File: src/rtl/dense_layer_sequencer_pkg.sv
// Shared definitions for the dense-layer readout sequencer: sequencer states
// and the accelerator geometry it reads back.
package dense_seq_pkg;

  localparam int N_OUT  = 128;
  localparam int ADDR_W = 7;
  localparam int DATA_W = 4;

  typedef enum logic [2:0] {
    IDLE      = 3'd0,
    KICK      = 3'd1,
    WAIT_DONE = 3'd2,
    SETTLE    = 3'd3,
    READ      = 3'd4,
    OUT       = 3'd5,
    FINISH    = 3'd6
  } state_t;

  function automatic logic is_last(input logic [ADDR_W-1:0] idx);
    return idx == ADDR_W'(N_OUT - 1);
  endfunction

endpackage

File: src/rtl/dense_layer_sequencer_if.sv
// Job request, accelerator control/readback and result stream of the sequencer.
interface dense_layer_sequencer_if;
  import dense_seq_pkg::*;

  logic              req_valid;
  logic              req_ready;
  logic              busy;
  logic              acc_start;
  logic              acc_done;
  logic [ADDR_W-1:0] acc_read_addr;
  logic [DATA_W-1:0] acc_read_data;
  logic              out_valid;
  logic              out_ready;
  logic [DATA_W-1:0] out_data;
  logic [ADDR_W-1:0] out_index;
  logic              out_last;
  logic              result_valid;
  logic [ADDR_W-1:0] argmax_index;
  logic [DATA_W-1:0] argmax_value;
  logic              timeout_err;

  modport master (
    input  req_valid, acc_done, acc_read_data, out_ready,
    output req_ready, busy, acc_start, acc_read_addr, out_valid, out_data,
           out_index, out_last, result_valid, argmax_index, argmax_value,
           timeout_err
  );

  modport slave (
    output req_valid, acc_done, acc_read_data, out_ready,
    input  req_ready, busy, acc_start, acc_read_addr, out_valid, out_data,
           out_index, out_last, result_valid, argmax_index, argmax_value,
           timeout_err
  );

endinterface

File: src/rtl/dense_layer_sequencer_argmax_tracker.sv
// Running signed maximum with its index; strictly-greater replaces so ties
// keep the earliest index, and the first element after clear always loads.
module argmax_tracker
  import dense_seq_pkg::*;
(
  input  logic                     clk,
  input  logic                     reset,
  input  logic                     clear,
  input  logic                     valid,
  input  logic signed [DATA_W-1:0] value,
  input  logic        [ADDR_W-1:0] index,
  output logic signed [DATA_W-1:0] max_val,
  output logic        [ADDR_W-1:0] max_idx
);

  logic loaded;

  // Max/index register, cleared per job.
  always_ff @(posedge clk) begin
    if (reset || clear) begin
      loaded  <= 1'b0;
      max_val <= '0;
      max_idx <= '0;
    end else if (valid && (!loaded || value > max_val)) begin
      loaded  <= 1'b1;
      max_val <= value;
      max_idx <= index;
    end
  end

endmodule

File: src/rtl/dense_layer_sequencer.sv
// Starts the dense/BN/ReLU6 accelerator, waits for done with a timeout, then
// reads back every output, streams it with backpressure and tracks the argmax.
module dense_layer_sequencer
  import dense_seq_pkg::*;
#(
  parameter int SETTLE_CYC  = 5,
  parameter int READ_LAT    = 1,
  parameter int TIMEOUT_CYC = 1000000
) (
  input logic                     clk,
  input logic                     reset,
  dense_layer_sequencer_if.master bus
);

  localparam int CNT_W = $clog2(TIMEOUT_CYC + SETTLE_CYC + READ_LAT + 2);

  state_t             state;
  state_t             next_state;
  logic [CNT_W-1:0]   cnt;
  logic [CNT_W-1:0]   cnt_next;
  logic [ADDR_W-1:0]  idx;
  logic [ADDR_W-1:0]  idx_next;
  logic               accept;
  logic               capture;
  logic               handshake;
  logic               timeout;

  // Next-state logic; cnt counts job cycles during KICK/WAIT_DONE so the
  // first WAIT_DONE cycle is cnt==1, which is where a stale done is blanked.
  always_comb begin
    next_state = state;
    cnt_next   = cnt + CNT_W'(1);
    idx_next   = idx;
    accept     = 1'b0;
    capture    = 1'b0;
    handshake  = 1'b0;
    timeout    = 1'b0;
    case (state)
      IDLE: begin
        cnt_next = '0;
        if (bus.req_valid) begin
          accept     = 1'b1;
          idx_next   = '0;
          next_state = KICK;
        end else begin
          next_state = IDLE;
        end
      end
      KICK: next_state = WAIT_DONE;
      WAIT_DONE: begin
        if (bus.acc_done && cnt != CNT_W'(1)) begin
          cnt_next   = '0;
          next_state = SETTLE;
        end else if (cnt == CNT_W'(TIMEOUT_CYC)) begin
          timeout    = 1'b1;
          next_state = IDLE;
        end else begin
          next_state = WAIT_DONE;
        end
      end
      SETTLE: begin
        if (cnt == CNT_W'(SETTLE_CYC - 1)) begin
          cnt_next   = '0;
          next_state = READ;
        end else begin
          next_state = SETTLE;
        end
      end
      READ: begin
        if (cnt == CNT_W'(READ_LAT - 1)) begin
          capture    = 1'b1;
          cnt_next   = '0;
          next_state = OUT;
        end else begin
          next_state = READ;
        end
      end
      OUT: begin
        cnt_next = '0;
        if (bus.out_ready) begin
          handshake = 1'b1;
          if (is_last(idx)) begin
            next_state = FINISH;
          end else begin
            idx_next   = idx + ADDR_W'(1);
            next_state = READ;
          end
        end else begin
          next_state = OUT;
        end
      end
      FINISH: next_state = IDLE;
      default: next_state = IDLE;
    endcase
  end

  // State, counters and registered outputs decoded from the next state.
  always_ff @(posedge clk) begin
    if (reset) begin
      state            <= IDLE;
      cnt              <= '0;
      idx              <= '0;
      bus.req_ready    <= 1'b1;
      bus.busy         <= 1'b0;
      bus.acc_start    <= 1'b0;
      bus.out_valid    <= 1'b0;
      bus.out_data     <= '0;
      bus.out_index    <= '0;
      bus.out_last     <= 1'b0;
      bus.result_valid <= 1'b0;
      bus.timeout_err  <= 1'b0;
    end else begin
      state            <= next_state;
      cnt              <= cnt_next;
      idx              <= idx_next;
      bus.req_ready    <= (next_state == IDLE);
      bus.busy         <= (next_state != IDLE);
      bus.acc_start    <= (next_state == KICK);
      bus.out_valid    <= (next_state == OUT);
      bus.result_valid <= (next_state == FINISH);
      if (accept) begin
        bus.timeout_err <= 1'b0;
      end else if (timeout) begin
        bus.timeout_err <= 1'b1;
      end
      if (accept) begin
        bus.out_data  <= '0;
        bus.out_index <= '0;
        bus.out_last  <= 1'b0;
      end else if (capture) begin
        bus.out_data  <= bus.acc_read_data;
        bus.out_index <= idx;
        bus.out_last  <= is_last(idx);
      end else if (handshake) begin
        bus.out_last  <= 1'b0;
      end
    end
  end

  assign bus.acc_read_addr = idx;

  argmax_tracker u_argmax (
    .clk     (clk),
    .reset   (reset),
    .clear   (accept),
    .valid   (handshake),
    .value   (bus.out_data),
    .index   (bus.out_index),
    .max_val (bus.argmax_value),
    .max_idx (bus.argmax_index)
  );

endmodule

File: src/flat_wrapper.sv
// flat-port wrapper written by rule: the top's interface ports become plain ports
module dense_layer_sequencer_flat import dense_seq_pkg::*;
#(
  parameter int SETTLE_CYC  = 5,
  parameter int READ_LAT    = 1,
  parameter int TIMEOUT_CYC = 1000000
)
  (clk, reset, bus_req_valid, bus_acc_done, bus_acc_read_data, bus_out_ready, bus_req_ready, bus_busy, bus_acc_start, bus_acc_read_addr, bus_out_valid, bus_out_data, bus_out_index, bus_out_last, bus_result_valid, bus_argmax_index, bus_argmax_value, bus_timeout_err);
  dense_layer_sequencer_if bus_i ();
  input logic clk;
  input logic reset;
  input wire logic [$bits(bus_i.req_valid)-1:0] bus_req_valid;
  input wire logic [$bits(bus_i.acc_done)-1:0] bus_acc_done;
  input wire logic [$bits(bus_i.acc_read_data)-1:0] bus_acc_read_data;
  input wire logic [$bits(bus_i.out_ready)-1:0] bus_out_ready;
  output wire logic [$bits(bus_i.req_ready)-1:0] bus_req_ready;
  output wire logic [$bits(bus_i.busy)-1:0] bus_busy;
  output wire logic [$bits(bus_i.acc_start)-1:0] bus_acc_start;
  output wire logic [$bits(bus_i.acc_read_addr)-1:0] bus_acc_read_addr;
  output wire logic [$bits(bus_i.out_valid)-1:0] bus_out_valid;
  output wire logic [$bits(bus_i.out_data)-1:0] bus_out_data;
  output wire logic [$bits(bus_i.out_index)-1:0] bus_out_index;
  output wire logic [$bits(bus_i.out_last)-1:0] bus_out_last;
  output wire logic [$bits(bus_i.result_valid)-1:0] bus_result_valid;
  output wire logic [$bits(bus_i.argmax_index)-1:0] bus_argmax_index;
  output wire logic [$bits(bus_i.argmax_value)-1:0] bus_argmax_value;
  output wire logic [$bits(bus_i.timeout_err)-1:0] bus_timeout_err;
  assign bus_i.req_valid = bus_req_valid;
  assign bus_i.acc_done = bus_acc_done;
  assign bus_i.acc_read_data = bus_acc_read_data;
  assign bus_i.out_ready = bus_out_ready;
  assign bus_req_ready = bus_i.req_ready;
  assign bus_busy = bus_i.busy;
  assign bus_acc_start = bus_i.acc_start;
  assign bus_acc_read_addr = bus_i.acc_read_addr;
  assign bus_out_valid = bus_i.out_valid;
  assign bus_out_data = bus_i.out_data;
  assign bus_out_index = bus_i.out_index;
  assign bus_out_last = bus_i.out_last;
  assign bus_result_valid = bus_i.result_valid;
  assign bus_argmax_index = bus_i.argmax_index;
  assign bus_argmax_value = bus_i.argmax_value;
  assign bus_timeout_err = bus_i.timeout_err;
  dense_layer_sequencer #(.SETTLE_CYC(SETTLE_CYC), .READ_LAT(READ_LAT), .TIMEOUT_CYC(TIMEOUT_CYC)) u_core (.clk(clk), .reset(reset), .bus(bus_i));
endmodule
File: config.mk
export PLATFORM = asap7
export DESIGN_NAME = dense_layer_sequencer_flat
export DESIGN_NICKNAME = d
export VERILOG_FILES = /design/src/rtl/dense_layer_sequencer_pkg.sv /design/src/rtl/dense_layer_sequencer_if.sv /design/src/rtl/dense_layer_sequencer_argmax_tracker.sv /design/src/rtl/dense_layer_sequencer.sv /design/src/flat_wrapper.sv
export SDC_FILE = /design/constraint.sdc
export NUM_CORES = 1
export LEC_CHECK = 0
export BUFFER_PORTS_ARGS = -buffer_cell BUFx2_ASAP7_75t_R
export CORE_MARGIN = 1
export CORE_UTILIZATION = 30
export CORNER = BC
export DETAILED_ROUTE_END_ITERATION = 8
export GPL_ROUTABILITY_DRIVEN = 0
export PLACE_DENSITY = 0.51
export SLEW_MARGIN = 30
export SYNTH_ARGS = -nofsm -noshare
export SYNTH_HDL_FRONTEND = slang
export SYNTH_SLANG_ARGS = --single-unit
File: constraint.sdc
# times in ps, capacitances in fF
create_clock -name clk -period 373 [get_ports clk]
set_clock_uncertainty 10 [all_clocks]
set_input_delay 37.3 -clock clk [delete_from_list [all_inputs] [get_ports clk]]
set_output_delay 37.3 -clock clk [all_outputs]
set_load 5 [all_outputs]
==> results.yml, run 1 <==
critical_path:
  r2r-start: "u_core.cnt[0]"
  crit_arrival_ps: 305
  worstReg2RegEnd: "u_core.cnt[18]"
  r2r_slack_ps: 101
  endpoint_kind: "flip-flop"
  cpPeakStageDelay_ps: 59
  cp-start-kind: "flip-flop"
  crit_chain: "AND4x2 -> AND3x1 -> AO21x1 -> AND2x2 -> AOI21x1 -> OA211x2"
  critPathSlowestCell: "DFFHQNx1"
  cp_max_fo: 20
  cp.required_ps: 407
  reg2reg_depth: 6
  worstSetupPathType: "flip-flop to flip-flop"
cells_and_area:
  most-common-layout-cells: "60 x DFFHQNx1, 52 x BUFx2, 47 x INVx1"
  multi_input_area_sq_um: 19.14
  ff_latch_area_sq_um: 17.50
  syn2layout_area_growth_pct: 16.71
  final_util_pct: 35.77
  diodes: 0
  layout-drive-gt1-share_pct: 35.75
  layout.nets: 362
  fillCellCount: 639
  layout_commonest_cell: "DFFHQNx1"
drt:
  wirelength_um: 777
  routedWlPerCell_um: 1.758
  vias: 2852
  drtPass1Iterations: 4
  via_per_inst: 6.452
  drc_errors: 0
  antenna_left: 0
  drt_iter0_drc: 34
sta:
  timing.final.crit_share_pct: 72.79
  fmax_ghz: 3.683
  timing.setup.tns_ps: 0
  setup_viol: 0
  rsz0062_at_grt: "no"
  hold_viol: 0
  relSlewSlack_pct: 62.93
  period_needed_ps: 271.5
  slew_violations: 0
  worstMarginPinSlew_ps: 118.6
  hold_ws_ps: 5.488
synth:
  synth.top_cell.area_share_pct: 43.97
  ys.warnings.count: 1
  synth_fp_nets: 317
  synth.avg_cell_area_sq_um: 0.1292
  synth-seq-area-share_pct: 43.97
  netlist-cell-type-count: 26
  ys_top_cells_by_area: "DFFHQNx1 44%, OA211x2 7.3%, AO21x1 6.6%"
  netlist_area_sq_um: 39.79
  synth_seq_cells: 60
  yosysTopAreaCell: "DFFHQNx1"
  synthCells: 308
hold_path:
  hold_class: "input pin to flip-flop"
  hold_start: "reset"
  hold-path-endpoint: "u_core.bus.busy"
  min_path_cells: 2
global_route:
  grt_pass1_vias: 2647
  grt-ovfl-total: 0
  grtUsageTotal_pct: 5.443
  grt_pass1_wl_um: 1238
  grt_max_degree: 29
clocking:
  clk_pin_slew_ps: 15
  ctsHoldBuffers: 1
  root_buffer: "BUFx4"
  worstSkewPairLatency_ps: 46
  cts_sinks: 60
  cts_setup_buffers: 0
  cts.path.max_buffers: 2
  cts_max_level: 3
  post_cts_resized: 0
  cts_tree: "built"
  cts_inserted_buffers: 9
floorplanning:
  initial_utilization_pct: 30.65
  die_w_um: 13.52
  io_pins: 45
  core_sq_um: 129.8
  die_h_um: 13.52
  row_count: 42
  die_area_sq_um: 182.7
power:
  p_clk_share_pct: 41.2
  p_sw_uw: 110.8
  p_int_uw: 372.3
  comb_power_share_pct: 7.1
  seqPwrFrac_pct: 51.7
  power.leakage_nw: 30.83
  peakVddDrop_mv: 2.859
  p_sw_share_pct: 22.93
  p_per_area_nw_per_um2: 10400
run_status:
  status: "complete, no violations"
place:
  dpl.hpwl_um: 566.3
  placement.io_buffers: 44
job:
  cap_violations: 0
[routing by layer]
metal	wire (um)	up-vias	part of all wire (%)	track usage, %
M1	-	1158	-	-
M2	325	1543	42	11.60
M3	358	111	46	10.02
M4	56	40	7.2	2.804
M5	35	0	4.5	2.470
M6	0	0	0	0
M7	0	-	0	0
[through the flow]
step / worst slack [ps] / instances / cell area, sq um / power [mW]
finish: 101.5 / 442 / 46.44 / 0.4832
global route: 87.68 / 442 / 46.44 / 0.4969
CTS: 101.2 / 439 / 46.22 / 0.4860
detailed placement: 96.48 / 422 / 44.35 / 0.2917
global placement: 98.40 / 422 / 44.35 / 0.2916
floorplan: 117.9 / 308 / 39.79 / 0.2874
[cell families after synthesis]
kind of cell | Yosys count | synth area share, %
AOI/OAI and AO/OA | 78 | 20.74
DFF | 60 | 43.97
buffers and inverters | 61 | 7.915
xor gates and xnor gates | 10 | 4.031
and+or+nand+nor | 99 | 23.34
[how the worst max path moves through the flow]
stage | cells past startpoint | startpoint | slack, ps | endpoint
3_3_place_gp | 6 | u_core.cnt[0] | 98 | u_core.cnt[18]
4_1_cts | 6 | u_core.state[2] | 101 | u_core.bus.busy
2_1_floorplan | 6 | u_core.cnt[2] | 118 | u_core.cnt[18]
3_5_place_dp | 6 | u_core.state[2] | 96 | u_core.bus.req_ready
6_report | 6 | u_core.cnt[0] | 101 | u_core.cnt[18]
5_1_grt | 6 | u_core.state[2] | 88 | u_core.bus.busy
[sequential cells by signal, summed over array words and instances (netlist names), 3 cells and up]
name	cells
u_core.cnt	20
u_core.bus.acc_read_addr	7
u_core.bus.out_index	7
u_core.u_argmax.max_idx	7
u_core.bus.out_data	4
u_core.u_argmax.max_val	4
u_core.state	3
[power groups by stage]
stage,registers (mW),clock network [mW],logic [mW]
after floorplan,0.256,0,0.0313
after global placement,0.258,0,0.0335
after detailed placement,0.258,0,0.0335
after CTS,0.250,0.202,0.0337
after global routing,0.250,0.211,0.0360
final,0.250,0.199,0.0342
[critical path, delay by kind of cell (launching register included)]
kind	cells	cell delay (ps)
DFF	1	59
AOI/OAI and AO/OA	3	99
and+or+nand+nor	3	98
[cell usage after synthesis (all sizes together)]
cell type / n
NOR2: 12
OR2: 5
AO22: 2
NAND2: 10
DFFHQN: 60
AND4: 11
OR4: 6
OAI21: 10
AO221: 2
AO21: 30
AOI21: 5
OA211: 25
OR3: 12
OA21: 4
AND3: 17
AND5: 5
XNOR2: 3
XOR2: 7
AND2: 16
OR5: 5
INV: 47
BUF: 14
[cell type report]
class	count	share of cell area [%]
inverter	47	4.427
multi-input combinational	187	41.22
tap	84	5.275
timing repair buffer	48	7.535
sequential	60	37.68
clock buffer	16	3.862
Power figures use the tool's default switching activity.
==> run 2: changes to the inputs <==
==> constraint.sdc (replaced) <==
# times in ps, capacitances in fF
create_clock -name clk -period 270 [get_ports clk]
set_clock_uncertainty 10 [all_clocks]
set_input_delay 27 -clock clk [delete_from_list [all_inputs] [get_ports clk]]
set_output_delay 27 -clock clk [all_outputs]
set_load 5 [all_outputs]
==> results.yml, run 2 (synthesis gave the netlist of run 1 again) <==
cells_and_area:
  most-common-layout-cells: "60 x DFFHQNx1, 52 x BUFx2, 47 x INVx1"
  final_util_pct: 36.99
  syn2layout_area_growth_pct: 20.70
  layout_commonest_cell: "DFFHQNx1"
  ff_latch_area_sq_um: 17.50
  largest_reg_flops: 20
  multi_input_area_sq_um: 19.14
  layout-drive-gt1-share_pct: 38.83
  fin_cells: 460
  fillCellCount: 658
  top_register: "u_core.cnt"
  diodes: 0
  final_cell_area_sq_um: 48.03
  layout.nets: 381
global_route:
  grtUsageTotal_pct: 5.575
  grt_pass1_wl_um: 1265
  grt_max_degree: 21
  grt_pass1_vias: 2613
  grt-ovfl-total: 0
critical_path:
  r2r-start: "u_core.cnt[4]"
  cp_common_cell: "OR5x1"
  r2r_slack_ps: 26
  crit_chain: "OR5x1 -> OR4x2 -> OR5x1 -> OR3x1 -> NAND2x1 -> OA211x2"
  crit_family: "simple AND/OR/NAND/NOR gates"
  worstSetupPathType: "flip-flop to flip-flop"
  critPathSlowestCell: "OR5x1"
  cp-start-kind: "flip-flop"
  crit_arrival_ps: 272
  endpoint_kind: "flip-flop"
  cp_max_fo: 5
  cpPeakStageDelay_ps: 47
  cp.required_ps: 298
  path_buf_inv: 0
  worstReg2RegEnd: "u_core.cnt[18]"
  reg2reg_depth: 6
sta:
  fmax_ghz: 4.103
  slew_violations: 0
  hold_ws_ps: 3.283
  rsz0062_at_grt: "no"
  setup_viol: 0
  timing.setup.tns_ps: 0
  period_needed_ps: 243.7
  relSlewSlack_pct: 84.28
  worstMarginPinSlew_ps: 50.29
  timing.final.crit_share_pct: 90.26
  hold_viol: 0
hold_path:
  hold-path-endpoint: "u_core.bus.out_data[1]"
  min_path_cells: 3
  hold_class: "input pin to flip-flop"
  hold_start: "bus_acc_read_data[1]"
power:
  power.leakage_nw: 32.97
  p_per_area_nw_per_um2: 14020
  peakVddDrop_mv: 4.625
clocking:
  cts_tree: "built"
  worstSkewPairLatency_ps: 47
  cts_max_level: 3
  clk_pin_slew_ps: 15
  cts_inserted_buffers: 9
  root_buffer: "BUFx4"
  cts_sinks: 60
  cts.path.max_buffers: 2
floorplanning:
  core_sq_um: 129.8
  row_count: 42
  die_h_um: 13.52
  io_pins: 45
  die_w_um: 13.52
  initial_utilization_pct: 30.65
  die_area_sq_um: 182.7
drt:
  wirelength_um: 784
  vias: 2851
  routedWlPerCell_um: 1.704
  drtPass1Iterations: 3
  drt_iter0_drc: 67
  drc_errors: 0
  antenna_left: 0
  via_per_inst: 6.198
run_status:
  status: "complete, no violations"
job:
  cap_violations: 0
place:
  dpl.hpwl_um: 576.8
  placement.io_buffers: 44
  place_inst: 438
  place_area_sq_um: 45.75
==> run 2: cell count changes in the layout (fill, tap and decap cells not counted) <==
cell,before,now
BUFx12,2,0
INVx3,0,3
BUFx24,0,1
BUFx3,0,16
==> run 2: layer usage <==
metal  up-vias  track usage [%]  routed length, um
M3         114            10.20                367
M7           -                0                  0
M2        1511            12.14                332
M5           0            2.308                 31
M4          31            2.870                 52
M6           0                0                  0
M1        1195                -                  -
==> run 2: worst min-delay path: cells and delay by family <==
kind                   cells  cell delay [ps]
buffers and inverters      2               22
AOI/OAI and AO/OA          1               21
==> run 2: timing repair <==
action	4_1_cts	5_1_grt
setup endpoints to repair	0	0
hold endpoints to repair	13	2
gates resized for setup	0	0
hold buffers	5	2
setup buffers	0	0
==> run 2: how the worst max path moves through the flow <==
stage / to / depth (start not counted) / slack (ps) / start
2_1_floorplan: u_core.cnt[18] / 6 / 15 / u_core.cnt[2]
3_3_place_gp: u_core.cnt[18] / 6 / 26 / u_core.cnt[4]
3_5_place_dp: u_core.cnt[18] / 6 / 23 / u_core.cnt[4]
4_1_cts: u_core.cnt[18] / 6 / 26 / u_core.cnt[4]
5_1_grt: u_core.cnt[18] / 6 / 20 / u_core.cnt[4]
6_report: u_core.cnt[18] / 6 / 26 / u_core.cnt[4]
==> run 2: through the flow <==
step                power (mW)  worst slack, ps
floorplan               0.3970            14.86
global placement        0.4091            26.24
detailed placement      0.4087            23.36
CTS                     0.6777            25.95
global route            0.6936            20.15
finish                  0.6733            26.30
==> run 2: final cells by class <==
| type | count | share of cell area (%) |
|---|---|---|
| Sequential cell | 60 | 36.43 |
| Multi-Input combinational cell | 187 | 39.86 |
| Timing Repair Buffer | 67 | 10.66 |
| Tap cell | 84 | 5.100 |
| Clock inverter | 3 | 0.4554 |
| Clock buffer | 12 | 3.218 |
| Inverter | 47 | 4.281 |
==> run 2: where the power goes <==
group | total [mW] | switching [mW] | internal (mW)
sequential | 0.342 | 0.00245 | 0.340
combinational | 0.0565 | 0.0330 | 0.0234
clock | 0.275 | 0.127 | 0.148
total | 0.673 | 0.162 | 0.511
==> run 3: changes to the inputs <==
--- a/config.mk
+++ b/config.mk
@@ -5,6 +5,7 @@
 export SDC_FILE = /design/constraint.sdc
 export NUM_CORES = 1
 export LEC_CHECK = 0
+export ABC_AREA = 1
 export BUFFER_PORTS_ARGS = -buffer_cell BUFx2_ASAP7_75t_R
 export CORE_MARGIN = 1
 export CORE_UTILIZATION = 30
==> results.yml, run 3 <==
drt:
  drtPass1Iterations: 3
  routedWlPerCell_um: 1.550
  drt_iter0_drc: 36
  via_per_inst: 5.669
  drc_errors: 0
  antenna_left: 0
  vias: 3084
  wirelength_um: 843
synth:
  synth-seq-area-share_pct: 36.98
  synthAdderAreaFrac_pct: 0.2773
  synth_comb_area_leader: "simple AND/OR/NAND/NOR gates"
  synth.avg_cell_area_sq_um: 0.1223
  synthCells: 387
  netlist_area_sq_um: 47.31
  synth.top_cell.area_share_pct: 36.98
  synth-simple-area-share_pct: 30.20
  synth_compound_area_share_pct: 19.63
  synthXorXnorAreaFrac_pct: 4.407
  synth-async-reset-ratio_pct: 0
  yosysTopAreaCell: "DFFHQNx1"
  synth_fp_nets: 396
  synth.most_common_cell: "INVx1"
  synth_ff_type: "DFFHQNx1"
  netlist_top_cells_count: "63 x INVx1, 60 x DFFHQNx1, 40 x NOR2x1"
  ys.warnings.count: 1
  netlist-cell-type-count: 28
  ys_top_cells_by_area: "DFFHQNx1 37%, NOR2x1 7.4%, AOI21x1 6.9%"
  synth_seq_cells: 60
cells_and_area:
  fin_cells: 544
  multi_input_area_sq_um: 25.79
  ff_latch_area_sq_um: 17.50
  final_cell_area_sq_um: 55.36
  layout.nets: 456
  layout-drive-gt1-share_pct: 34.51
  largest_reg_flops: 20
  fillCellCount: 784
  most-common-layout-cells: "63 x INVx1, 60 x DFFHQNx1, 53 x BUFx2"
  diodes: 0
  syn2layout_area_growth_pct: 17.01
  top_register: "u_core.cnt"
  layout_commonest_cell: "INVx1"
sta:
  finalWorstSetupSlack_ps: 39.83
  fmax_ghz: 4.345
  slew_violations: 0
  worstMarginPinSlew_ps: 119.8
  period_needed_ps: 230.2
  setup_viol: 0
  rsz0062_at_grt: "no"
  relSlewSlack_pct: 62.56
  timing.setup.tns_ps: 0
  hold_viol: 0
  timing.final.crit_share_pct: 85.25
  hold_ws_ps: 1.585
global_route:
  grtUsageTotal_pct: 5.210
  grt_use_m3_pct: 8.628
  grt-ovfl-total: 0
  grt_pass1_wl_um: 1391
  grt_max_degree: 15
  grt_pass1_vias: 2983
  m2_usage_pct: 12.60
  top_usage_layer: "M2"
  gr-usage-m4_pct: 2.272
critical_path:
  cp_max_fo: 9
  cp-start-kind: "flip-flop"
  crit_arrival_ps: 260
  endpoint_kind: "flip-flop"
  cp.required_ps: 299
  worstSetupPathType: "flip-flop to flip-flop"
clocking:
  cts_sinks: 60
  clk_pin_slew_ps: 18
  worstSkewPairLatency_ps: 47
  cts_inserted_buffers: 9
  cts.path.max_buffers: 2
  root_buffer: "BUFx4"
  post_cts_resized: 0
  cts_max_level: 3
  cts_tree: "built"
power:
  p_per_area_nw_per_um2: 12530
  power.leakage_nw: 35.08
  peakVddDrop_mv: 2.897
run_status:
  status: "complete, no violations"
place:
  place_inst: 519
  placement.io_buffers: 44
  dpl.hpwl_um: 678.4
  place_area_sq_um: 52.98
  dpl_worst_slack_ps: 36.19
floorplanning:
  row_count: 46
  core_sq_um: 155.6
  die_h_um: 14.56
  initial_utilization_pct: 30.41
  die_area_sq_um: 211.9
  die_w_um: 14.56
  io_pins: 45
hold_path:
  hold_class: "input pin to flip-flop"
job:
  cap_violations: 0
==> run 3: power breakdown <==
group / switching [mW] / internal [mW]
Sequential: 0.00414 / 0.342
Clock: 0.144 / 0.120
Combinational: 0.0510 / 0.0322
Total: 0.199 / 0.494
==> run 3: layer usage <==
| metal | vias to the layer above | share of wire [%] | wire length [um] |
|---|---|---|---|
| M3 | 109 | 41 | 345 |
| M6 | 0 | 0 | 0 |
| M4 | 31 | 7.5 | 63 |
| M5 | 0 | 3.7 | 31 |
| M1 | 1348 | - | - |
| M2 | 1596 | 48 | 403 |
| M7 | - | 0 | 0 |
==> run 3: timing repair <==
item | CTS | global route
setup buffers | 0 | 0
hold buffers | 8 | 1
hold endpoints to repair | 12 | 1
==> run 3: kinds of logic (layout without fill, tap and decap cells) <==
logic type	Yosys count	after routing
and+or+nand+nor	145	145
buffers and inverters	80	145
adders and majority gates	1	1
xor gates and xnor gates	13	13
DFF	60	60
AOI/OAI and AO/OA	88	88
==> run 3: final cells by class <==
| class | instances | share of cell area [%] |
|---|---|---|
| Multi-Input combinational cell | 247 | 46.59 |
| Sequential cell | 60 | 31.60 |
| Timing Repair Buffer | 61 | 8.349 |
| Inverter | 68 | 5.504 |
| Tap cell | 92 | 4.846 |
| Clock buffer | 10 | 2.081 |
| Clock inverter | 6 | 1.027 |
==> run 3: path summary, 6_finish.rpt <==
check,start,slack (ps),cells after the start,to
min reg2reg,u_core.u_argmax.loaded,27,1,u_core.u_argmax.loaded
max,u_core.cnt[10],40,9,u_core.cnt[2]
min,bus_req_valid,2,3,u_core.bus.acc_start
max reg2reg,u_core.cnt[10],40,9,u_core.cnt[2]
==> run 3: worst max-delay path: stages (launching register included) <==
cell	delay (ps)
DFFHQNx1	50
NAND2x1	17
NOR2x1	20
NAND2x2	18
NOR2x2	14
AOI21x1	17
NOR2x1	13
AOI21x1	24
BUFx6f	22
AND2x2	15
==> run 3: per-stage QoR <==
| step | power [mW] | utilization, % |
|---|---|---|
| floorplan | 0.4260 | - |
| global placement | 0.4396 | 34.05 |
| detailed placement | 0.4393 | 34.05 |
| CTS | 0.7001 | 35.53 |
| global route | 0.7159 | 35.58 |
| finish | 0.6936 | 35.58 |
